This run uses the ASAP7 PDK with modified .lib files. The gates' delay, capacitance and power values were changed, so the results differ from those of the original ASAP7. The other PDK files (.lef, .gds, wire RC) are unchanged.

==> src/rtl/game_status_sequencer_pkg.sv <==
// Shared status codes, message codes and sequencer state encoding.
package game_status_sequencer_pkg;

  localparam int unsigned CODE_W = 8;
  localparam int unsigned LED_W  = 8;
  localparam int unsigned MSG_W  = 2;

  // Game controller status codes
  localparam logic [CODE_W-1:0] ST_AUTH      = 8'h00;
  localparam logic [CODE_W-1:0] ST_AUTH_OK   = 8'h01;
  localparam logic [CODE_W-1:0] ST_AUTH_FAIL = 8'h02;
  localparam logic [CODE_W-1:0] ST_PLAY      = 8'h10;
  localparam logic [CODE_W-1:0] ST_TIMEOUT   = 8'h12;
  localparam logic [CODE_W-1:0] ST_WIN       = 8'h20;
  localparam logic [CODE_W-1:0] ST_WIN_END   = 8'h21;
  localparam logic [CODE_W-1:0] ST_LOSE      = 8'h30;
  localparam logic [CODE_W-1:0] ST_LOSE_END  = 8'h31;

  // Display message codes
  localparam logic [MSG_W-1:0] MSG_NONE    = 2'b00;
  localparam logic [MSG_W-1:0] MSG_DEFUSED = 2'b01;
  localparam logic [MSG_W-1:0] MSG_BOOM    = 2'b10;

  typedef enum logic [1:0] {
    SEQ_IDLE    = 2'd0,
    SEQ_SUCCESS = 2'd1,
    SEQ_BLINK   = 2'd2,
    SEQ_DONE    = 2'd3
  } seq_state_e;

  function automatic logic is_succ_code(input logic [CODE_W-1:0] s);
    return s == ST_WIN;
  endfunction

  function automatic logic is_over_code(input logic [CODE_W-1:0] s);
    return (s == ST_LOSE) || (s == ST_TIMEOUT);
  endfunction

  function automatic logic is_start_code(input logic [CODE_W-1:0] s);
    return is_succ_code(s) || is_over_code(s);
  endfunction

  function automatic logic is_abort_code(input logic [CODE_W-1:0] s);
    return (s == ST_AUTH) || (s == ST_AUTH_OK);
  endfunction

endpackage

==> src/rtl/game_status_sequencer_step_timer.sv <==
// Tick divider plus step counter; step_c is the combinational step pulse.
module game_status_sequencer_step_timer #(
  parameter int unsigned STEP_TICKS = 4,
  parameter int unsigned STEP_MAX   = 8
) (
  input  logic                                          clk,
  input  logic                                          rst,
  input  logic                                          clr,
  input  logic                                          tick,
  output logic                                          step_c,
  output logic [((STEP_MAX > 1) ? $clog2(STEP_MAX) : 1)-1:0] step_idx
);

  localparam int unsigned TW = (STEP_TICKS > 1) ? $clog2(STEP_TICKS) : 1;
  localparam int unsigned SW = (STEP_MAX > 1) ? $clog2(STEP_MAX) : 1;

  logic [TW-1:0] tick_cnt;

  // A step fires on the tick that completes a full STEP_TICKS group
  assign step_c = !clr && tick && (tick_cnt == TW'(STEP_TICKS - 1));

  // Tick divider and step index; held cleared while no animation runs
  always_ff @(posedge clk or negedge rst) begin
    if (!rst) begin
      tick_cnt <= '0;
      step_idx <= '0;
    end else if (clr) begin
      tick_cnt <= '0;
      step_idx <= '0;
    end else if (tick) begin
      if (step_c) begin
        tick_cnt <= '0;
        step_idx <= step_idx + SW'(1);
      end else begin
        tick_cnt <= tick_cnt + TW'(1);
      end
    end
  end

endmodule

==> src/rtl/game_status_sequencer.sv <==
// End-of-game LED animation sequencer driven by the controller status code.
module game_status_sequencer
  import game_status_sequencer_pkg::*;
#(
  parameter int unsigned STEP_TICKS    = 4,
  parameter int unsigned SUCCESS_STEPS = 8,
  parameter int unsigned OVER_STEPS    = 6
) (
  input  logic              clk,
  input  logic              rst,
  input  logic [CODE_W-1:0] s_current,
  input  logic              tick,
  output logic [LED_W-1:0]  led,
  output logic [MSG_W-1:0]  msg,
  output logic              seq_done,
  output logic              busy
);

  localparam int unsigned STEP_MAX = (SUCCESS_STEPS > OVER_STEPS) ? SUCCESS_STEPS : OVER_STEPS;
  localparam int unsigned SW       = (STEP_MAX > 1) ? $clog2(STEP_MAX) : 1;

  seq_state_e    state;
  logic          clr_c;
  logic          step_c;
  logic [SW-1:0] step_idx;

  // Counters only run while an animation is active, so the entry-cycle tick is dropped
  assign clr_c = !((state == SEQ_SUCCESS) || (state == SEQ_BLINK));

  game_status_sequencer_step_timer #(
    .STEP_TICKS (STEP_TICKS),
    .STEP_MAX   (STEP_MAX)
  ) u_step_timer (
    .clk      (clk),
    .rst      (rst),
    .clr      (clr_c),
    .tick     (tick),
    .step_c   (step_c),
    .step_idx (step_idx)
  );

  // Sequencer FSM with registered LED, message and handshake outputs
  always_ff @(posedge clk or negedge rst) begin
    if (!rst) begin
      state    <= SEQ_IDLE;
      led      <= '0;
      msg      <= MSG_NONE;
      seq_done <= 1'b0;
      busy     <= 1'b0;
    end else begin
      case (state)
        SEQ_IDLE: begin
          led      <= '0;
          msg      <= MSG_NONE;
          seq_done <= 1'b0;
          busy     <= 1'b0;
          if (is_succ_code(s_current)) begin
            state <= SEQ_SUCCESS;
            led   <= 8'h01;
            busy  <= 1'b1;
          end else if (is_over_code(s_current)) begin
            state <= SEQ_BLINK;
            led   <= 8'hFF;
            busy  <= 1'b1;
          end
        end
        SEQ_SUCCESS: begin
          if (is_abort_code(s_current)) begin
            state <= SEQ_IDLE;
            led   <= '0;
            busy  <= 1'b0;
          end else if (step_c) begin
            if (step_idx == SW'(SUCCESS_STEPS - 1)) begin
              state    <= SEQ_DONE;
              led      <= 8'hFF;
              msg      <= MSG_DEFUSED;
              seq_done <= 1'b1;
              busy     <= 1'b0;
            end else begin
              led <= {led[LED_W-2:0], led[LED_W-1]};
            end
          end
        end
        SEQ_BLINK: begin
          if (is_abort_code(s_current)) begin
            state <= SEQ_IDLE;
            led   <= '0;
            busy  <= 1'b0;
          end else if (step_c) begin
            if (step_idx == SW'(OVER_STEPS - 1)) begin
              state    <= SEQ_DONE;
              led      <= 8'h00;
              msg      <= MSG_BOOM;
              seq_done <= 1'b1;
              busy     <= 1'b0;
            end else begin
              led <= ~led;
            end
          end
        end
        SEQ_DONE: begin
          // Hold the result until the controller moves off the start codes
          if (!is_start_code(s_current)) begin
            state    <= SEQ_IDLE;
            led      <= '0;
            msg      <= MSG_NONE;
            seq_done <= 1'b0;
          end
        end
        default: state <= SEQ_IDLE;
      endcase
    end
  end

endmodule
==> config.mk <==
export PLATFORM = asap7
export DESIGN_NAME = game_status_sequencer
export DESIGN_NICKNAME = d
export VERILOG_FILES = /design/src/rtl/game_status_sequencer_pkg.sv /design/src/rtl/game_status_sequencer_step_timer.sv /design/src/rtl/game_status_sequencer.sv
export SDC_FILE = /design/constraint.sdc
export NUM_CORES = 1
export LEC_CHECK = 0
export BC_NLDM_LIB_FILES = /design/modified/asap7sc7p5t_AO_RVT_FF_nldm_211120.lib /design/modified/asap7sc7p5t_INVBUF_RVT_FF_nldm_220122.lib /design/modified/asap7sc7p5t_OA_RVT_FF_nldm_211120.lib /design/modified/asap7sc7p5t_SIMPLE_RVT_FF_nldm_211120.lib /design/modified/asap7sc7p5t_SEQ_RVT_FF_nldm_220123.lib
export CAP_MARGIN = 40
export CORE_MARGIN = 2
export CORE_UTILIZATION = 35
export CORNER = BC
export CTS_BUF_LIST = BUFx2_ASAP7_75t_R
export DETAILED_ROUTE_END_ITERATION = 7
export DONT_BUFFER_PORTS = 1
export GPL_TIMING_DRIVEN = 0
export HOLD_SLACK_MARGIN = 2.0
export PLACE_DENSITY = 0.48
export SYNTH_ARGS = -nofsm -noshare
export SYNTH_HDL_FRONTEND = slang
export SYNTH_SLANG_ARGS = --single-unit
==> constraint.sdc <==
# times in ps, capacitances in fF
create_clock -name clk -period 192 [get_ports clk]
set_clock_uncertainty 15 [all_clocks]
set_input_delay 19.2 -clock clk [delete_from_list [all_inputs] [get_ports clk]]
set_output_delay 19.2 -clock clk [all_outputs]
set_load 2 [all_outputs]
==> asap7_excerpts/config.mk <==
# Some lines of asap7/config.mk
# The design's config.mk overrides what is set with ?=.
export DONT_USE_CELLS          = *x1p*_ASAP7* *xp*_ASAP7*
export DONT_USE_CELLS          += SDF* ICG*
export MIN_ROUTING_LAYER       ?= M2
export MIN_CLK_ROUTING_LAYER   ?= M4
export MAX_ROUTING_LAYER       ?= M7
==> asap7_excerpts/tech.lef <==
# Some lines of asap7/lef/asap7_tech_1x_201209.lef
LAYER M1
  TYPE ROUTING ;
  DIRECTION VERTICAL ;
  PITCH 0.036 ;
  WIDTH 0.018 ;
END M1
LAYER M2
  TYPE ROUTING ;
  DIRECTION HORIZONTAL ;
  WIDTH 0.018 ;
  PITCH 0.045 0.036 ;
END M2
LAYER M3
  TYPE ROUTING ;
  DIRECTION VERTICAL ;
  PITCH 0.036 ;
  WIDTH 0.018 ;
END M3
LAYER M4
  TYPE ROUTING ;
  DIRECTION HORIZONTAL ;
  PITCH 0.048 ;
  WIDTH 0.024 ;
END M4
LAYER M5
  TYPE ROUTING ;
  DIRECTION VERTICAL ;
  PITCH 0.048 ;
  WIDTH 0.024 ;
END M5
LAYER M6
  TYPE ROUTING ;
  DIRECTION HORIZONTAL ;
  PITCH 0.064 ;
  WIDTH 0.032 ;
END M6
LAYER M7
  TYPE ROUTING ;
  DIRECTION VERTICAL ;
  PITCH 0.064 ;
  WIDTH 0.032 ;
  TYPE ROUTING ;
  DIRECTION VERTICAL ;
END M7
# Some lines of asap7/lef/asap7sc7p5t_28_R_1x_220121a.lef
SITE asap7sc7p5t
  CLASS CORE ;
  SIZE 0.054 BY 0.270 ;
END asap7sc7p5t
==> asap7_excerpts/setRC.tcl <==
# Some lines of asap7/setRC.tcl
# Resistance in kohm and capacitance in fF, per um of wire. Final timing uses extracted values instead.
set_layer_rc -layer M2 -resistance 4.62311E-02 -capacitance 1.84542E-01
set_layer_rc -layer M3 -resistance 3.63251E-02 -capacitance 1.53955E-01
set_layer_rc -layer M4 -resistance 2.03083E-02 -capacitance 1.89434E-01
set_layer_rc -layer M5 -resistance 1.93005E-02 -capacitance 1.71593E-01
set_layer_rc -layer M6 -resistance 1.18619E-02 -capacitance 1.76146E-01
set_layer_rc -layer M7 -resistance 1.25311E-02 -capacitance 1.47030E-01
set_wire_rc -signal -resistance 3.23151E-02 -capacitance 1.73323E-01
set_wire_rc -clock -resistance 5.13971E-02 -capacitance 1.44549E-01
==> asap7_excerpts/modified/cells.lib <==
/* Modified .lib (not the original ASAP7 values) */
/* Excerpt of the modified library that the flow read. Cells: for some kinds of gate, the type with
   the most instances after synthesis (run 1). It also covers part of the worst setup path after
   synthesis (run 1). Delay tables are given for some arcs of that path, cut to the rows and columns
   near its slews and loads. Of an arc's conditions, only those that set its delay on the path are
   kept. Further tables are examples, with their first few index points only. Units and nominal
   conditions, the same in each file, are given once. Other cells, attributes and tables are
   omitted. */
/* /design/modified/asap7sc7p5t_AO_RVT_FF_nldm_211120.lib (modified) */
library (asap7sc7p5t_AO_RVT_FF_nldm_211120) {
  delay_model : table_lookup;
  capacitive_load_unit (1,ff);
  leakage_power_unit : "1pW";
  time_unit : "1ps";
  voltage_unit : "1V";
  input_threshold_pct_fall : 50;
  input_threshold_pct_rise : 50;
  nom_voltage : 0.77;
  output_threshold_pct_fall : 50;
  output_threshold_pct_rise : 50;
  slew_lower_threshold_pct_fall : 10;
  slew_lower_threshold_pct_rise : 10;
  slew_upper_threshold_pct_fall : 90;
  slew_upper_threshold_pct_rise : 90;
  lu_table_template (delay_template_7x7_x1) {
    variable_1 : input_net_transition;
    variable_2 : total_output_net_capacitance;
  }
  power_lut_template (power_template_7x7_x1) {
    variable_1 : input_transition_time;
    variable_2 : total_output_net_capacitance;
  }
  cell (AO32x1_ASAP7_75t_R) {
    area : 0.11664;
    leakage_power () {
      value : 149.131;
    }
    pin (Y) {
      direction : output;
      function : "(A1 * A2 * A3) + (B1 * B2)";
      timing () {
        related_pin : "B1";
        timing_sense : positive_unate;
        timing_type : combinational;
        when : "(A1 * A2 * !A3 * B2)";
        cell_rise (delay_template_7x7_x1) {
          index_1 ("10, 20");
          index_2 ("0.72, 1.44");
          values ( \
            "17.9567, 20.6756", \
            "20.5718, 23.2857" \
          );
        }
      }
      internal_power () {
        related_pin : "B2";
        when : "(!A1 * !A2 * !A3 * B1)";
        rise_power (power_template_7x7_x1) {
          index_1 ("5, 10, 20");
          index_2 ("0.72, 1.44, 2.88");
          values ( \
            "0.18478, 0.191503, 0.199131", \
            "0.179522, 0.185774, 0.193344", \
            "0.174379, 0.176658, 0.185263" \
          );
        }
      }
    }
    pin (A1) {
      direction : input;
      capacitance : 0.555933;
    }
    pin (A2) {
      direction : input;
      capacitance : 0.469737;
    }
    pin (A3) {
      direction : input;
      capacitance : 0.517448;
    }
    pin (B1) {
      direction : input;
      capacitance : 0.485909;
    }
    pin (B2) {
      direction : input;
      capacitance : 0.443089;
    }
  }
}
/* /design/modified/asap7sc7p5t_INVBUF_RVT_FF_nldm_220122.lib (modified) */
library (asap7sc7p5t_INVBUF_RVT_FF_nldm_211120) {
  lu_table_template (delay_template_7x7_x1) {
    variable_1 : input_net_transition;
    variable_2 : total_output_net_capacitance;
  }
  cell (BUFx6f_ASAP7_75t_R) {
    area : 0.1458;
    leakage_power () {
      value : 305.288;
    }
    pin (Y) {
      direction : output;
      function : "A";
      timing () {
        related_pin : "A";
        timing_sense : positive_unate;
        timing_type : combinational;
        cell_rise (delay_template_7x7_x1) {
          index_1 ("10, 20");
          index_2 ("2.88, 5.76, 11.52");
          values ( \
            "12.6276, 14.3008, 17.1837", \
            "15.1375, 16.8301, 19.7255" \
          );
        }
      }
    }
    pin (A) {
      direction : input;
      capacitance : 0.99987;
    }
  }
  cell (INVx1_ASAP7_75t_R) {
    area : 0.04374;
    leakage_power () {
      value : 41.7487;
    }
    pin (Y) {
      direction : output;
      function : "!A";
      timing () {
        related_pin : "A";
        timing_sense : negative_unate;
        timing_type : combinational;
        cell_rise (delay_template_7x7_x1) {
          index_1 ("5, 10, 20");
          index_2 ("0.72, 1.44, 2.88");
          values ( \
            "3.08884, 4.26332, 6.56316", \
            "3.96784, 5.26345, 7.55292", \
            "5.2118, 6.93276, 9.64458" \
          );
        }
      }
    }
    pin (A) {
      direction : input;
      capacitance : 0.546973;
    }
  }
}
/* /design/modified/asap7sc7p5t_OA_RVT_FF_nldm_211120.lib (modified) */
library (asap7sc7p5t_OA_RVT_FF_nldm_211120) {
  lu_table_template (delay_template_7x7_x1) {
    variable_1 : input_net_transition;
    variable_2 : total_output_net_capacitance;
  }
  cell (OA21x2_ASAP7_75t_R) {
    area : 0.10206;
    leakage_power () {
      value : 217.843;
    }
    pin (Y) {
      direction : output;
      function : "(A1 * B) + (A2 * B)";
      timing () {
        related_pin : "B";
        timing_sense : positive_unate;
        timing_type : combinational;
        when : "(A1 * !A2)";
        cell_rise (delay_template_7x7_x1) {
          index_1 ("5, 10, 20");
          index_2 ("1.44, 2.88");
          values ( \
            "14.5985, 16.8943", \
            "15.4248, 17.7192", \
            "17.0384, 19.3296" \
          );
        }
      }
    }
    pin (A1) {
      direction : input;
      capacitance : 0.575072;
    }
    pin (A2) {
      direction : input;
      capacitance : 0.603096;
    }
    pin (B) {
      direction : input;
      capacitance : 0.591779;
    }
  }
}
/* /design/modified/asap7sc7p5t_SIMPLE_RVT_FF_nldm_211120.lib (modified) */
library (asap7sc7p5t_SIMPLE_RVT_FF_nldm_250407) {
  lu_table_template (delay_template_7x7) {
    variable_1 : input_net_transition;
    variable_2 : total_output_net_capacitance;
  }
  power_lut_template (power_template_7x7) {
    variable_1 : input_transition_time;
    variable_2 : total_output_net_capacitance;
  }
  cell (AND2x2_ASAP7_75t_R) {
    area : 0.08748;
    cell_leakage_power : 147.137;
    leakage_power () {
      value : 147.137;
    }
    pin (Y) {
      direction : output;
      function : "(A * B)";
      timing () {
        related_pin : "A";
        timing_sense : positive_unate;
        timing_type : combinational;
        cell_rise (delay_template_7x7) {
          index_1 ("5, 10");
          index_2 ("1.44, 2.88");
          values ( \
            "13.1938, 15.453", \
            "14.0745, 16.3315" \
          );
        }
      }
    }
    pin (A) {
      direction : input;
      capacitance : 0.429801;
    }
    pin (B) {
      direction : input;
      capacitance : 0.438528;
    }
  }
  cell (NAND2x1_ASAP7_75t_R) {
    area : 0.08748;
    cell_leakage_power : 89.818;
    leakage_power () {
      value : 89.818;
    }
    pin (Y) {
      direction : output;
      function : "(!A) + (!B)";
      timing () {
        related_pin : "A";
        timing_sense : negative_unate;
        timing_type : combinational;
        cell_rise (delay_template_7x7) {
          index_1 ("5, 10");
          index_2 ("0.72, 1.44, 2.88");
          values ( \
            "7.13454, 8.97662, 12.5574", \
            "8.64246, 10.4955, 14.1007" \
          );
        }
      }
    }
    pin (A) {
      direction : input;
      capacitance : 1.02503;
    }
    pin (B) {
      direction : input;
      capacitance : 1.02652;
    }
  }
  cell (NOR2x1_ASAP7_75t_R) {
    area : 0.08748;
    cell_leakage_power : 108.26;
    leakage_power () {
      value : 108.26;
    }
    pin (Y) {
      direction : output;
      function : "(!A * !B)";
      timing () {
        related_pin : "A";
        timing_sense : negative_unate;
        timing_type : combinational;
        cell_rise (delay_template_7x7) {
          index_1 ("5, 10");
          index_2 ("0.72, 1.44");
          values ( \
            "4.8051, 6.14292", \
            "5.6682, 7.04872" \
          );
        }
      }
    }
    pin (A) {
      direction : input;
      capacitance : 0.708136;
    }
    pin (B) {
      direction : input;
      capacitance : 0.717724;
    }
  }
  cell (OR3x1_ASAP7_75t_R) {
    area : 0.08748;
    cell_leakage_power : 131.052;
    leakage_power () {
      value : 131.052;
    }
    pin (Y) {
      direction : output;
      function : "(A) + (B) + (C)";
      timing () {
        related_pin : "C";
        timing_sense : positive_unate;
        timing_type : combinational;
        cell_rise (delay_template_7x7) {
          index_1 ("5, 10");
          index_2 ("0.72, 1.44");
          values ( \
            "8.1738, 9.7629", \
            "9.30848, 10.889" \
          );
        }
      }
      internal_power () {
        related_pin : "C";
        rise_power (power_template_7x7) {
          index_1 ("5, 10");
          index_2 ("0.72, 1.44");
          values ( \
            "0.464819, 0.48003", \
            "0.453247, 0.465343" \
          );
        }
      }
    }
    pin (A) {
      direction : input;
      capacitance : 0.601399;
    }
    pin (B) {
      direction : input;
      capacitance : 0.564132;
    }
    pin (C) {
      direction : input;
      capacitance : 0.594567;
    }
  }
  cell (TIEHIx1_ASAP7_75t_R) {
    area : 0.04374;
    cell_leakage_power : 1.57402;
    leakage_power () {
      value : 1.57402;
    }
    pin (H) {
      direction : output;
      function : "1";
    }
  }
  cell (XOR2x2_ASAP7_75t_R) {
    area : 0.16038;
    cell_leakage_power : 242.889;
    leakage_power () {
      value : 242.889;
    }
    pin (Y) {
      direction : output;
      function : "(A * !B) + (!A * B)";
      timing () {
        related_pin : "B";
        timing_sense : non_unate;
        timing_type : combinational;
        cell_rise (delay_template_7x7) {
          index_1 ("5, 10, 20");
          index_2 ("2.88, 5.76");
          values ( \
            "18.9896, 22.2155", \
            "20.1728, 23.3906", \
            "22.3025, 25.5219" \
          );
        }
      }
    }
    pin (A) {
      direction : input;
      capacitance : 0.906202;
    }
    pin (B) {
      direction : input;
      capacitance : 0.984383;
    }
  }
}
/* /design/modified/asap7sc7p5t_SEQ_RVT_FF_nldm_220123.lib (modified) */
library (asap7sc7p5t_SEQ_RVT_FF_nldm_220123) {
  lu_table_template (delay_template_7x7) {
    variable_1 : input_net_transition;
    variable_2 : total_output_net_capacitance;
  }
  power_lut_template (passive_power_template_7x1) {
    variable_1 : input_transition_time;
  }
  cell (DFFASRHQNx1_ASAP7_75t_R) {
    area : 0.37908;
    leakage_power () {
      value : 316.514;
    }
    pin (QN) {
      direction : output;
      function : "IQN";
      timing () {
        related_pin : "CLK";
        timing_sense : non_unate;
        timing_type : rising_edge;
        cell_fall (delay_template_7x7) {
          index_1 ("5, 10");
          index_2 ("0.72, 1.44");
          values ( \
            "34.6963, 38.4187", \
            "36.1519, 39.879" \
          );
        }
      }
    }
    pin (CLK) {
      direction : input;
      capacitance : 0.382396;
      internal_power () {
        when : "(!D * !RESETN * !SETN * !QN)";
        rise_power (passive_power_template_7x1) {
          index_1 ("5, 10");
          values ( \
            "0.44823, 0.441744" \
          );
        }
      }
    }
    pin (D) {
      direction : input;
      capacitance : 0.473806;
    }
    pin (RESETN) {
      direction : input;
      capacitance : 0.610211;
    }
    pin (SETN) {
      direction : input;
      capacitance : 0.88499;
    }
    ff (IQN,IQNN) {
      clear : "!SETN";
      clocked_on : "CLK";
      next_state : "!D";
      preset : "!RESETN";
    }
  }
}
Results with the modified .lib:
* Word level (Yosys, flattened, before mapping)
Cells that the tools add are included.
** Storage, ports and cells
- Register bits after elaboration :: 19
- Logic and storage cells :: 98
- Output and inout bits :: 12
- Input bits :: 11
** Operators by class
- Equality and inequality tests :: 24
- Add/subtract/negate cells :: 2
- Multiplexer cells :: 50
- Bitwise logic cells :: 1
- Reductions and logical operators :: 14
** Operators by type and width (number)
- 8-bit 2-to-1 mux :: 9
- 2-bit 2-to-1 mux :: 18
- 8-bit one-hot mux with 4 select lines :: 1
- 8-bit by 6-bit equality test with 1-bit output (second input constant) :: 2
- 2-bit one-hot mux with 4 select lines :: 2
- 1-bit 2-to-1 mux :: 15
- 2-bit != test (second input constant) :: 7
- 3-bit 2-to-1 mux :: 3
- 8-bit by 1-bit equality test with 1-bit output (second input constant) :: 1
- 8-bit by 5-bit equality test with 1-bit output (second input constant) :: 1
- 8-bit zero test :: 1
- 8-bit NOT :: 1
- 7-bit AND reduction :: 1
- 2-bit equality test (second input constant) :: 3
- 3-bit equality test (second input constant) :: 2
- 3-bit by 1-bit != test with 1-bit output (second input constant) :: 2
- 3-bit by 2-bit != test with 1-bit output (second input constant) :: 2
- 6-bit AND reduction :: 1
- 5-bit AND reduction :: 1
- 1-bit logical OR :: 4
- 2-bit by 1-bit != test with 1-bit output (second input constant) :: 2
- 1-bit one-hot mux with 4 select lines :: 1
- 3-bit by 1-bit adder with 3-bit output (second input constant) :: 1
- 3-bit != test (second input constant) :: 1
- 8 further kinds :: 9

* Logic depth before layout (Yosys ltp)
Gate-level depths: netlist (run 1).
- Depth after elaboration :: 7
- Depth in mapped cells :: 7
- Depth with buffers taken out :: 5

* By module
Synthesis (run 1) repeated with hierarchy kept, for this count alone.
** Unflattened totals
- Cells, all modules :: 160
- Area, all modules :: 20.951 µm²
** By module, submodules not included
- game_status_sequencer :: seq. area each 5.307 µm², area each 17.219 µm², times used 1, cells each 136
- game_status_sequencer_step_timer :: seq. area each 1.895 µm², area each 3.732 µm², times used 1, cells each 24

* Least setup slack after synthesis (run 1)
Ideal clock, no wire load.
- Path kind :: register to register
- Start :: register state[1]
- End :: register led[7]
- Arrival time :: 149.3 ps
- Cell stages (with the launch flop) :: 8
- Slack :: 13.9 ps
- Path buffers :: 2
- Setup time :: 13.8 ps
- Cells stage by stage :: DFFASRHQNx1 > BUFx6f > XOR2x2 > OA31x2 > AO32x1 > BUFx6f > OR3x1 > OA21x2
** Between the ends
- Word-level cells in the longest chain between the ends :: 6
** Ends and longest elaborated chain
- from (decl) :: line game_status_sequencer.sv:22 : seq_state_e state;
- from (signal assigned) :: line game_status_sequencer.sv:45 : state <= SEQ_IDLE;
- from (signal assigned) :: line game_status_sequencer.sv:58 : state <= SEQ_SUCCESS;
- from (signal assigned) :: line game_status_sequencer.sv:62 : state <= SEQ_BLINK;
- 2-bit by 1-bit equality test with 1-bit output / 2-bit equality test (equally long branches) :: line game_status_sequencer.sv:28, game_status_sequencer.sv:51
- 1-bit logical OR :: line game_status_sequencer.sv:28 : assign clr_c = !((state == SEQ_SUCCESS) || (state == SEQ_BLINK));
- 1-bit logical AND (2 in series) :: line game_status_sequencer_step_timer.sv:20 : assign step_c = !clr && tick && (tick_cnt == TW'(STEP_TICKS - 1));
- 3-bit by 2-bit != test with 1-bit output (no source line)
- 3-bit AND reduction (no source line)
- to (signal assigned) :: line game_status_sequencer.sv:80 : led <= {led[LED_W-2:0], led[LED_W-1]};
- to (signal assigned) :: line game_status_sequencer.sv:97 : led <= ~led;
- to (decl) :: line game_status_sequencer.sv:13 : output logic [LED_W-1:0] led,
Parallel ways exist; a longest one is shown, timed or not.
A chain may end at the register's enable or synchronous reset.

* Worst setup path in the final report (run 1)
- Start :: register u_step_timer.step_idx[0] (netlist name)
- End :: register state[1]
** Between the ends
- Word-level cells in the longest chain between the ends :: 3
** Ends and longest elaborated chain
- from (decl) :: line game_status_sequencer_step_timer.sv:11 : output logic [((STEP_MAX > 1) ? $clog2(STEP_MAX) : 1)-1:0] step_idx
- from (signal assigned) :: line game_status_sequencer_step_timer.sv:33 : step_idx <= step_idx + SW'(1);
- 3-bit equality test (on tied branches) :: line game_status_sequencer.sv:90, game_status_sequencer.sv:73
- 3-bit by 1-bit != test with 1-bit output (no source line)
- 6-bit AND reduction (no source line) *
- to (signal assigned) :: line game_status_sequencer.sv:86 : state <= SEQ_IDLE;
- to (signal assigned) :: line game_status_sequencer.sv:91 : state <= SEQ_DONE;
- to (signal assigned) :: line game_status_sequencer.sv:104 : state <= SEQ_IDLE;
Mark *: on every way between the ends. The rest lies on a longest branch, timed or not.

* The excerpt's cells in the synthesized netlist (run 1)
** Cells by type
- DFFASRHQNx1 :: number 19, total area 7.203 µm²
- INVx1 :: number 18, total area 0.787 µm²
- OR3x1 :: number 13, total area 1.137 µm²
- NAND2x1 :: number 12, total area 1.050 µm²
- OA21x2 :: number 11, total area 1.123 µm²
- AO32x1 :: number 10, total area 1.166 µm²
- NOR2x1 :: number 7, total area 0.612 µm²
- AND2x2 :: number 5, total area 0.437 µm²
- XOR2x2 :: number 3, total area 0.481 µm²
- BUFx6f :: number 2, total area 0.292 µm²
- TIEHIx1 :: number 1, total area 0.044 µm²
- types not in the excerpt (17) :: number 33, total area 3.907 µm²
- total :: number 134, total area 18.240 µm²

* Cell delays on the worst setup path before layout (run 1)
Ideal clock, no wire load.
** Launch
- Path kind :: register to register
- Launch clock arrival :: 0.0 ps
** Arcs
- DFFASRHQNx1 :: timing arc CLK to QN, transitions rise to fall, input transition 0.0 ps, fanout 1, load 1.00 fF, arc delay 34.7 ps
- BUFx6f :: timing arc A to Y, transitions fall to fall, input transition 15.4 ps, fanout 9, load 6.23 fF, arc delay 16.7 ps
- XOR2x2 :: timing arc B to Y, transitions fall to rise, input transition 8.8 ps, fanout 8, load 4.43 fF, arc delay 21.6 ps
- OA31x2 :: timing arc B1 to Y, transitions rise to rise, input transition 12.7 ps, fanout 3, load 2.10 fF, arc delay 21.6 ps
- AO32x1 :: timing arc B1 to Y, transitions rise to rise, input transition 10.6 ps, fanout 1, load 1.00 fF, arc delay 19.2 ps
- BUFx6f :: timing arc A to Y, transitions rise to rise, input transition 11.3 ps, fanout 8, load 4.50 fF, arc delay 13.9 ps
- OR3x1 :: timing arc C to Y, transitions rise to rise, input transition 7.9 ps, fanout 1, load 0.59 fF, arc delay 8.5 ps
- OA21x2 :: timing arc B to Y, transitions rise to rise, input transition 5.0 ps, fanout 1, load 0.47 fF, arc delay 13.0 ps
** End of the path
- Arrival time :: 149.3 ps
- Data required time :: 163.2 ps
- Slack :: 13.9 ps

Results with the modified .lib:
==> results.md, run 1 <==
- Status: finished, final reports clean
- Starting Density: between 30% and 40%
- Fillers: about 270
- RSZ-0062 raised after global routing: false
- Setup Crit Path Kind: reg -> reg
- Top FF cell, synth: DFFASRHQNx1
- CP Capture Type: flop
- Via count: roughly 1400
- HPWL Detailed: 291 um
- CP required: roughly 200 ps
- Crit path cell chain: OR2x2, OA211x2, BUFx3, OA31x2, AO21x1, AOI22x1
- Slowest stage delay, CP: about 53 ps
- Slowest cell on the critical path: DFFASRHQNx1
- Final nets: 185
- Clock period minus worst slack: 187.0 ps
- Row count: 26
- Tcrit/Tclk final: between 90 and 100%
- Compound-Gate Fraction of Synth Area: between 20% and 30%
- Mapped Area: about 18 um^2
- Root buffer cell: BUFx2
- Pins Over Slew Limit: 0
- Max Cap Viol: 0
- First-pass GRT wire length: 620 um
- Dpl cells: about 200
- Post-synthesis adder-cell area fraction: 0%
- Setup TNS: 0 ps
- Yosys cell types: 28
- DRT Wirelength: 392 um
- Total GRT Usage: around 3.8%
- Post-synthesis xor/xnor area fraction: 3.517%
- CTS tree: built
- I/O Buffers: 0
- Async set or reset register ratio after synthesis: 100.0%
- Largest family of logic cells by synthesized area: compound AO/OA/AOI/OAI gates
- Gpl congestion: between 0.5 and 0.6
- Reg2reg setup slack: around 5.0 ps
- Fin area: ~22 um^2
- Final setup fails: 0
- Clk Latency, worst-skew pair: between 30 and 40 ps
- Critical path startpoint category: flop
- DRC: 0
- Syn Inst Count: 134
- Drt first-iter violations: 12
- Max Clock Freq: about 5300 MHz
- Die area: between 100 and 150 um^2
- Share of layout cells above drive strength 1: between 30% and 40%
- ANT cells: 0
- Power Total: approximately 1.2 mW
- Layout area overhead: 21.42%
- Crit path buffers/inverters: 1
- Core region area: approximately 50 um^2
- VDD IR-drop max: approximately 7.3 mV
- Hold Path Class: in -> reg
- CTS sink cnt: 19
- PostCTS Resize Cnt: 0
- Hold Crit Depth: 3
- Drt first pass iters: 2
- Arrival @ worst endpoint: around 190 ps
- Chip Width: between 10 and 15 um
- Slew Limit Headroom: between 80% and 90%
- CTS clk-pin slew, worst paths: 21 ps
- Vias in the first global route: approximately 1400
- H-tree depth: 1
- Cell depth of the worst flop-to-flop path: 6
- R2R Path Start: u_step_timer.step_idx[0]$_DFFE_PN0P_
- Yosys reg bits: 19
- I/O pin count: 23
- Syn_area_per_cell: 0.1361 um^2
- Synth Warn #: 1
- Finished Layout Cells: ~230
- Min-delay src: s_current[4]
- CTS buffer count: 3
- Antenna Nets Post-Route: 0
- Largest net degree at the start of global routing: 20
- Die Y: between 10 and 15 um
- Leakage: ~17 nW
- CP top delay family: compound AO/OA/AOI/OAI gates
- Register area share after synthesis: between 30 and 40%
- Critical path fanouts, max: 10
- WL/cell: around 1.7 um
- Max Root-Sink Buffers: 2
- Vias per cell: a little over 6
- Worst r2r dst: state[1]$_DFFE_PN0P_
- Dpl cell area: 20.54 um^2
- Global route overflow: 0
- Simple-Gate Fraction of Synth Area: roughly a quarter
- Final Hold Fails: 0
- Cell area power density: around 56000 nW/um^2
- Worst slew pin tran: between 50 and 60 ps
- Hold Path End: busy$_DFFE_PN0P_
[stage by stage]
| step | utilization [%] | hold slack [ps] | setup slack [ps] |
|---|---|---|---|
| global route | 44.26 | 3.652 | 2.679 |
| detailed placement | 41.05 | -11.25 | 5.858 |
| global placement | 41.05 | -11.36 | 6.618 |
| CTS | 43.39 | 4.027 | 1.541 |
| floorplan | - | -11.86 | 13.92 |
| finish | 44.26 | 4.959 | 5.038 |
[worst max path at each step]
stage                                                    start                    to  slack (ps)  cells past startpoint
after CTS                                 state[1]$_DFFE_PN0P_    led[4]$_DFFE_PN0P_           2                      7
after detailed placement                  state[1]$_DFFE_PN0P_    led[4]$_DFFE_PN0P_           6                      7
final                     u_step_timer.step_idx[0]$_DFFE_PN0P_  state[1]$_DFFE_PN0P_           5                      6
after global routing                      state[0]$_DFFE_PN0P_    led[5]$_DFFE_PN0P_           3                      7
after floorplan                           state[1]$_DFFE_PN0P_    led[7]$_DFFE_PN0P_          14                      7
after global placement                    state[1]$_DFFE_PN0P_    led[4]$_DFFE_PN0P_           7                      7
[synthesized netlist by cell type (all sizes together), types with 2 or more instances]
master / n / area share, %
AND2: 5 / 2.4
AND3: 5 / 2.4
AO21: 3 / 1.4
AO32: 10 / 6.4
AOI22: 4 / 3.2
BUF: 6 / 3.6
DFFASRHQN: 19 / 39
INV: 18 / 4.3
NAND2: 12 / 5.8
NOR2: 7 / 3.4
OA21: 11 / 6.2
OA211: 4 / 2.6
OA31: 2 / 2.4
OR2: 3 / 1.4
OR3: 13 / 6.2
XOR2: 3 / 2.6
[registers in the layout, indices dropped and copies added, names as in the netlist]
register	count
busy	1
led	8
msg	2
seq_done	1
state	2
u_step_timer.step_idx	3
u_step_timer.tick_cnt	2
[report_power, final]
group	internal, mW	switching (mW)	total, mW	leakage [nW]
clock network	0.0334	0.0391	0.0725	0.204
logic	0.502	0.298	0.800	13.1
registers	0.309	0.0494	0.358	3.55
total	0.844	0.387	1.23	16.9
[layout make-up]
cell class                 instances  area [um^2]  share of cell area [%]
multi-input combinational         90        9.550                   43.12
clock buffer                       4       0.2916                   1.317
inverter                          18       0.7873                   3.555
buffer                             6       0.6561                   2.962
sequential                        19        7.203                   32.52
timing repair buffer              17        1.312                   5.925
tie                               19       0.8311                   3.752
tap                               52        1.516                   6.847
[tightest hold or removal path, stage by stage]
cell and delay, ps:
AO22x1 18, AND3x1 15, AO21x1 12
[cells by family (layout without fill, tap and decap cells)]
logic type / count (synthesis) / after routing
simple gates: 48 / 48
compound gates: 38 / 38
buf+inv: 24 / 45
flops: 19 / 19
xor+xnor: 4 / 4
other cells: 1 / 19
[what timing repair did]
action	in CTS	in global routing
hold buffers	12	0
hold endpoints to repair	34	0
setup buffers	0	5
setup endpoints to repair	0	6
[layout by cell type, fill, tap and decap left out]
cell type | Yosys | layout
AND2x2 | 5 | 5
AND3x1 | 5 | 5
AND4x1 | 1 | 1
AO21x1 | 3 | 3
AO221x1 | 1 | 1
AO22x1 | 1 | 1
AO32x1 | 10 | 10
AOI211x1 | 1 | 1
AOI22x1 | 4 | 4
BUFx2 | 1 | 17
BUFx3 | 2 | 7
BUFx4f | 1 | 1
BUFx6f | 2 | 2
DFFASRHQNx1 | 19 | 19
INVx1 | 18 | 18
NAND2x1 | 12 | 12
NAND3x1 | 1 | 1
NOR2x1 | 7 | 7
OA211x2 | 4 | 4
OA21x2 | 11 | 11
OA31x2 | 2 | 2
OAI21x1 | 1 | 1
OR2x2 | 3 | 3
OR3x1 | 13 | 13
OR4x1 | 1 | 1
TIEHIx1 | 1 | 19
XNOR2x2 | 1 | 1
XOR2x2 | 3 | 3
[layer usage]
metal  part of all wire, %  routed length, um  up-vias  global-route usage [%]
M7                       0                  0        -                       0
M6                       0                  0        0                       0
M5                     6.1                 24        0                   1.616
M4                     8.9                 35       23                   1.700
M3                      48                187       79                   7.753
M2                      37                144      770                   7.378
M1                       -                  -      530                       -
No activity file was read; power rests on OpenSTA's default activity.
==> run 2: changes to the inputs <==
--- a/config.mk
+++ b/config.mk
@@ -15,7 +15,7 @@
 export DONT_BUFFER_PORTS = 1
 export GPL_TIMING_DRIVEN = 0
 export HOLD_SLACK_MARGIN = 2.0
-export PLACE_DENSITY = 0.48
+export PLACE_DENSITY = 0.57
 export SYNTH_ARGS = -nofsm -noshare
 export SYNTH_HDL_FRONTEND = slang
 export SYNTH_SLANG_ARGS = --single-unit
Results with the modified .lib:
==> run 2 against run 1 <==
Power fell by 0.80%; setup slack improved by 0.66 ps; die area did not move; critical endpoint is now led[1]$_DFFE_PN0P_; largest cell class unchanged.
==> results.md, run 2 (synthesis gave the netlist of run 1 again) <==
- Status: finished, final reports clean
- Vias in the first global route: 1220
- Tcrit/Tclk final: between 90% and 100%
- Vias per cell: 6.229
- CTS buffer count: 3
- I/O pin count: 23
- I/O Buffers: 0
- Max Clock Freq: approximately 5400 MHz
- Final setup margin: about 5.7 ps
- Chip Width: 11.22 um
- Hold Path Class: in -> reg
- Place WS: ~6.2 ps
- Reg with most FFs: led
- Largest net degree at the start of global routing: 20
- DRT Wirelength: 376 um
- H-tree depth: 1
- Arrival @ worst endpoint: roughly 190 ps
- WL/cell: roughly 1.7 um
- VDD IR-drop max: approximately 11 mV
- Largest register FFs: 8
- CTS tree: built
- DRC: 0
- Leakage: roughly 17 nW
- Final nets: around 180
- Row count: 26
- Total GRT Usage: approximately 3.7%
- HPWL Detailed: around 280 um
- Starting Density: 36.45%
- Most frequent cells in the layout: 19 x DFFASRHQNx1, 19 x TIEHIx1, 18 x INVx1
- Setup Crit Path Kind: reg -> reg
- Clk Latency, worst-skew pair: a little over 30 ps
- Antenna Nets Post-Route: 0
- Drt first-iter violations: 32
- Root buffer cell: BUFx2
- Die Y: 11.22 um
- Clock period minus worst slack: between 150 and 200 ps
- Pins Over Slew Limit: 0
- First-pass GRT wire length: a little under 600 um
- Via count: approximately 1400
- Critical path fanouts, max: 9
- Die area: roughly 130 um^2
- Worst slew pin tran: between 50 and 60 ps
- PostCTS Resize Cnt: 0
- Final setup fails: 0
- ANT cells: 0
- Slew Limit Headroom: between 80% and 90%
- Global route overflow: 0
- Core region area: roughly 50 um^2
- Layout Utilization: between 40% and 50%
- Setup TNS: 0 ps
- Regs by FF count: led (8), u_step_timer.step_idx (3)
- Final Hold Fails: 0
- CP required: around 200 ps
- CP Capture Type: flop
- Cell area power density: 55590 nW/um^2
- Drt first pass iters: 3
- Layout area overhead: 20.46%
- Critical path startpoint category: flop
- CTS sink cnt: 19
- Gpl congestion: 0.5184
- Max Root-Sink Buffers: 2
- Max Cap Viol: 0
- Share of layout cells above drive strength 1: 31.58%
- CTS clk-pin slew, worst paths: around 20 ps
- RSZ-0062 raised after global routing: false
run 2: per-layer routing:
| layer | global-route usage [%] | vias up | wire length [um] |
|---|---|---|---|
| M7 | 0 | - | 0 |
| M4 | 1.155 | 23 | 29 |
| M6 | 0 | 0 | 0 |
| M5 | 1.385 | 0 | 22 |
| M1 | - | 526 | - |
| M2 | 7.923 | 773 | 140 |
| M3 | 7.287 | 67 | 184 |
run 2: what timing repair did:
action / in CTS / in global routing
setup buffers: 0 / 3
hold endpoints to repair: 34 / 0
hold buffers: 12 / 0
setup endpoints to repair: 0 / 8
run 2: power by group:
group / total [mW] / switching [mW] / leakage (nW) / internal, mW
clock: 0.0716 / 0.0382 / 0.204 / 0.0334
sequential: 0.358 / 0.0486 / 3.55 / 0.309
combinational: 0.792 / 0.295 / 12.9 / 0.497
total: 1.22 / 0.382 / 16.7 / 0.840
run 2: critical path, cell delays in order, from the launching register on:
cell,delay [ps]
DFFASRHQNx1,40
BUFx6f,17
XOR2x2,20
OA31x2,22
AO32x1,20
BUFx6f,14
OR3x1,9
OA21x2,13
run 2: final cells by class:
class                           instances  area (um^2)
Buffer                                  6       0.6561
Clock buffer                            4       0.2916
Fill cell                             248        28.07
Inverter                               18       0.7873
Multi-Input combinational cell         90        9.550
Sequential cell                        19        7.203
Tap cell                               52        1.516
Tie cell                               19       0.8311
Timing Repair Buffer                   15        1.137
run 2: worst paths after layout:
kind / to / cells after the start / slack [ps] / start
hold / removal: u_step_timer.tick_cnt[0]$_DFFE_PN0P_ / 4 / 5 / tick
hold reg to reg: msg[0]$_DFFE_PN0P_ / 1 / 23 / msg[0]$_DFFE_PN0P_
max in group asynchronous: led[7]$_DFFE_PN0P_ / 4 / 137 / rst
setup / recovery: led[1]$_DFFE_PN0P_ / 7 / 6 / state[1]$_DFFE_PN0P_
min in group asynchronous: led[5]$_DFFE_PN0P_ / 4 / 8 / rst
setup reg to reg: led[1]$_DFFE_PN0P_ / 7 / 6 / state[1]$_DFFE_PN0P_
run 2: per-stage QoR:
stage          total power, mW  instance area, um^2  instances  hold WS (ps)
2_1_floorplan            1.054                19.03        152        -11.86
3_3_place_gp             1.107                20.54        204        -11.35
3_5_place_dp             1.113                20.54        204        -11.33
4_1_cts                  1.195                21.71        220         4.474
5_1_grt                  1.266                21.97        223         3.384
6_report                 1.221                21.97        223         5.306
==> run 3: changes to the inputs <==
--- a/config.mk
+++ b/config.mk
@@ -5,6 +5,7 @@
 export SDC_FILE = /design/constraint.sdc
 export NUM_CORES = 1
 export LEC_CHECK = 0
+export ABC_AREA = 1
 export BC_NLDM_LIB_FILES = /design/modified/asap7sc7p5t_AO_RVT_FF_nldm_211120.lib /design/modified/asap7sc7p5t_INVBUF_RVT_FF_nldm_220122.lib /design/modified/asap7sc7p5t_OA_RVT_FF_nldm_211120.lib /design/modified/asap7sc7p5t_SIMPLE_RVT_FF_nldm_211120.lib /design/modified/asap7sc7p5t_SEQ_RVT_FF_nldm_220123.lib
 export CAP_MARGIN = 40
 export CORE_MARGIN = 2
Results with the modified .lib:
==> run 3 against run 2 <==
Hold slack lost 1.1 ps; largest cell class unchanged; maximum frequency is 21% higher; cell count increased by 39%.
==> results.md, run 3 <==
- Clk Latency, worst-skew pair: 32 ps
- CTS buffer count: 3
- Most common cell in the netlist: NOR2x1
- Worst slew pin tran: between 40 and 50 ps
- DRC: 0
- Switching pwr: 0.5572 mW
- VDD IR-drop max: between 6 and 7 mV
- Final setup fails: 0
- Antenna Nets Post-Route: 0
- Largest register FFs: 8
- Area leader, netlist: DFFASRHQNx1
- Drt first-iter violations: 29
- Regs by FF count: led (8), u_step_timer.step_idx (3)
- Root buffer cell: BUFx2
- WL/cell: 1.347 um
- H-tree depth: 1
- Vias in the first global route: around 1500
- Critical path fanouts, max: 5
- Total GRT Usage: between 3 and 4%
- Row count: 31
- HPWL Detailed: around 330 um
- Hold Path Class: in -> reg
- Arrival @ worst endpoint: around 160 ps
- ANT cells: 0
- Max Clock Freq: between 6000 and 7000 MHz
- Starting Density: between 30% and 40%
- Status: finished, final reports clean
- Layout area overhead: 16.98%
- Async set or reset register ratio after synthesis: 100.0%
- Die area: around 160 um^2
- Chip Width: 12.62 um
- CP Capture Type: flop
- Max Root-Sink Buffers: 2
- Dpl cells: 286
- Top FF cell, synth: DFFASRHQNx1
- Sw Share: 44.66%
- Max Cap Viol: 0
- Core region area: 71.41 um^2
- Clock period minus worst slack: 153.6 ps
- DRT Wirelength: between 400 and 500 um
- RSZ-0062 raised after global routing: false
- Synth top area share: approximately 28%
- Leakage: ~29 nW
- Final Hold Fails: 0
- Power Total: between 1 and 1.5 mW
- Reg with most FFs: led
- CTS clk-pin slew, worst paths: approximately 21 ps
- Share of layout cells above drive strength 1: between 20% and 30%
- I/O pin count: 23
- Via count: 1579
- Fillers: 416
- Setup TNS: 0 ps
- Yosys cell types: 19
- Die Y: ~13 um
- Post-CTS Repair Setup Buffers: 0
- Critical path startpoint category: flop
- Finished Layout Cells: ~310
- P_int: approximately 0.7 mW
- Slew Limit Headroom: between 80% and 90%
- Pins Over Slew Limit: 0
- Synth Warn #: 1
- Mapped Area: approximately 26 um^2
- Syn_area_per_cell: about 0.13 um^2
- Largest net degree at the start of global routing: 20
- Final nets: 261
- Setup Crit Path Kind: reg -> reg
- Commonest non-fill, non-tap cell in the layout: NOR2x1
- Tcrit/Tclk final: around four fifths
- Gpl congestion: about 0.52
- Dominant cells by area after synthesis: DFFASRHQNx1 28%, NOR2x1 19%, NOR3x1 18%
- Drt first pass iters: 2
- Comb power frac: between 60% and 70%
- Synth cell count leaders: 56 x NOR2x1, 45 x INVx1, 30 x NOR2x2, 29 x NOR3x1, 19 x DFFASRHQNx1
- Vias per cell: 5.077
- CTS tree: built
- Yosys reg bits: 19
- Clock share of power: under 10%
- Cell area power density: 40980 nW/um^2
- Syn Inst Count: 206
- Sequential share of power: a little over a quarter
- First-pass GRT wire length: roughly 710 um
- Global route overflow: 0
- I/O Buffers: 0
- CP required: between 150 and 200 ps
- Register area share after synthesis: 27.68%
- Most frequent cells in the layout: 56 x NOR2x1, 45 x INVx1, 30 x NOR2x2
- CTS sink cnt: 19
run 3: cell types whose count changed after synthesis, moves of 10 or more:
cell | previous run | this run
AO32x1 | 10 | 0
INVx1 | 18 | 45
NOR2x2 | 0 | 30
NOR2x1 | 7 | 56
NOR3x1 | 0 | 29
NAND2x1 | 12 | 2
OR3x1 | 13 | 0
run 3: layout make-up:
class | count | area (um^2) | area share (%)
multi-input cells | 132 | 15.97 | 52.44
inverters | 52 | 2.435 | 7.998
repair buffers | 21 | 1.531 | 5.029
tie cells | 19 | 0.8311 | 2.730
clock buffers | 4 | 0.2916 | 0.9579
flip-flops and latches | 19 | 7.203 | 23.66
plain buffers | 2 | 0.3791 | 1.245
well taps | 62 | 1.808 | 5.939
run 3: logic make-up after synthesis:
kind of cell	synth area share, %
simple gates	57.09
buf+inv	10.81
flops	27.68
compound gates	3.585
xor+xnor	0.6723
other cells	0.1681
run 3: worst paths after layout:
| check | start | cells past startpoint | to | slack (ps) |
|---|---|---|---|---|
| worst max-delay path | state[0]$_DFFE_PN0P_ | 11 | busy$_DFFE_PN0P_ | 38 |
| worst min-delay path | tick | 5 | u_step_timer.tick_cnt[1]$_DFFE_PN0P_ | 4 |
| worst max register to register | state[0]$_DFFE_PN0P_ | 11 | busy$_DFFE_PN0P_ | 38 |
| worst min register to register | msg[1]$_DFFE_PN0P_ | 1 | msg[1]$_DFFE_PN0P_ | 20 |
| max in group asynchronous | rst | 4 | state[1]$_DFFE_PN0P_ | 141 |
| min in group asynchronous | rst | 4 | led[2]$_DFFE_PN0P_ | 9 |
run 3: routing by layer:
| metal | vias up | routed length (um) | track usage [%] |
|---|---|---|---|
| M7 | - | 0 | 0 |
| M6 | 0 | 0 | 0 |
| M5 | 0 | 18 | 1.081 |
| M4 | 21 | 15 | 0.8828 |
| M3 | 37 | 220 | 7.232 |
| M2 | 854 | 164 | 6.871 |
| M1 | 667 | - | - |
run 3: critical path, cell delays in order, from the launching register on:
cell         delay [ps]
DFFASRHQNx1          49
INVx2                 6
NOR2x1                7
NOR2x2                9
NOR2x2                7
INVx1                 4
NOR2x1                8
NOR2x2                7
INVx1                 4
NOR3x1                6
OAI21x1               8
BUFx2                13
run 3: metrics by stage:
step | util [%] | setup slack (ps) | instance area [um^2] | hold WS, ps
2_1_floorplan | - | 49.85 | 26.81 | -11.86
3_3_place_gp | 40.08 | 42.78 | 28.62 | -11.36
3_5_place_dp | 40.08 | 42.39 | 28.62 | -11.31
4_1_cts | 42.63 | 38.30 | 30.44 | 2.954
5_1_grt | 42.63 | 29.99 | 30.44 | 3.642
6_report | 42.63 | 38.42 | 30.44 | 4.196
run 3: what timing repair did:
| item | in CTS | in global routing |
|---|---|---|
| resized for setup | 0 | 0 |
| endpoints found under the hold margin | 38 | 0 |
| hold buffers | 21 | 0 |
run 3: power by group through the flow:
stage / logic [mW] / registers [mW] / clock network [mW]
global placement: 0.821 / 0.343 / 0
global route: 0.894 / 0.339 / 0.0810
CTS: 0.852 / 0.336 / 0.0768
detailed placement: 0.826 / 0.342 / 0
finish: 0.838 / 0.335 / 0.0737
floorplan: 0.760 / 0.340 / 0
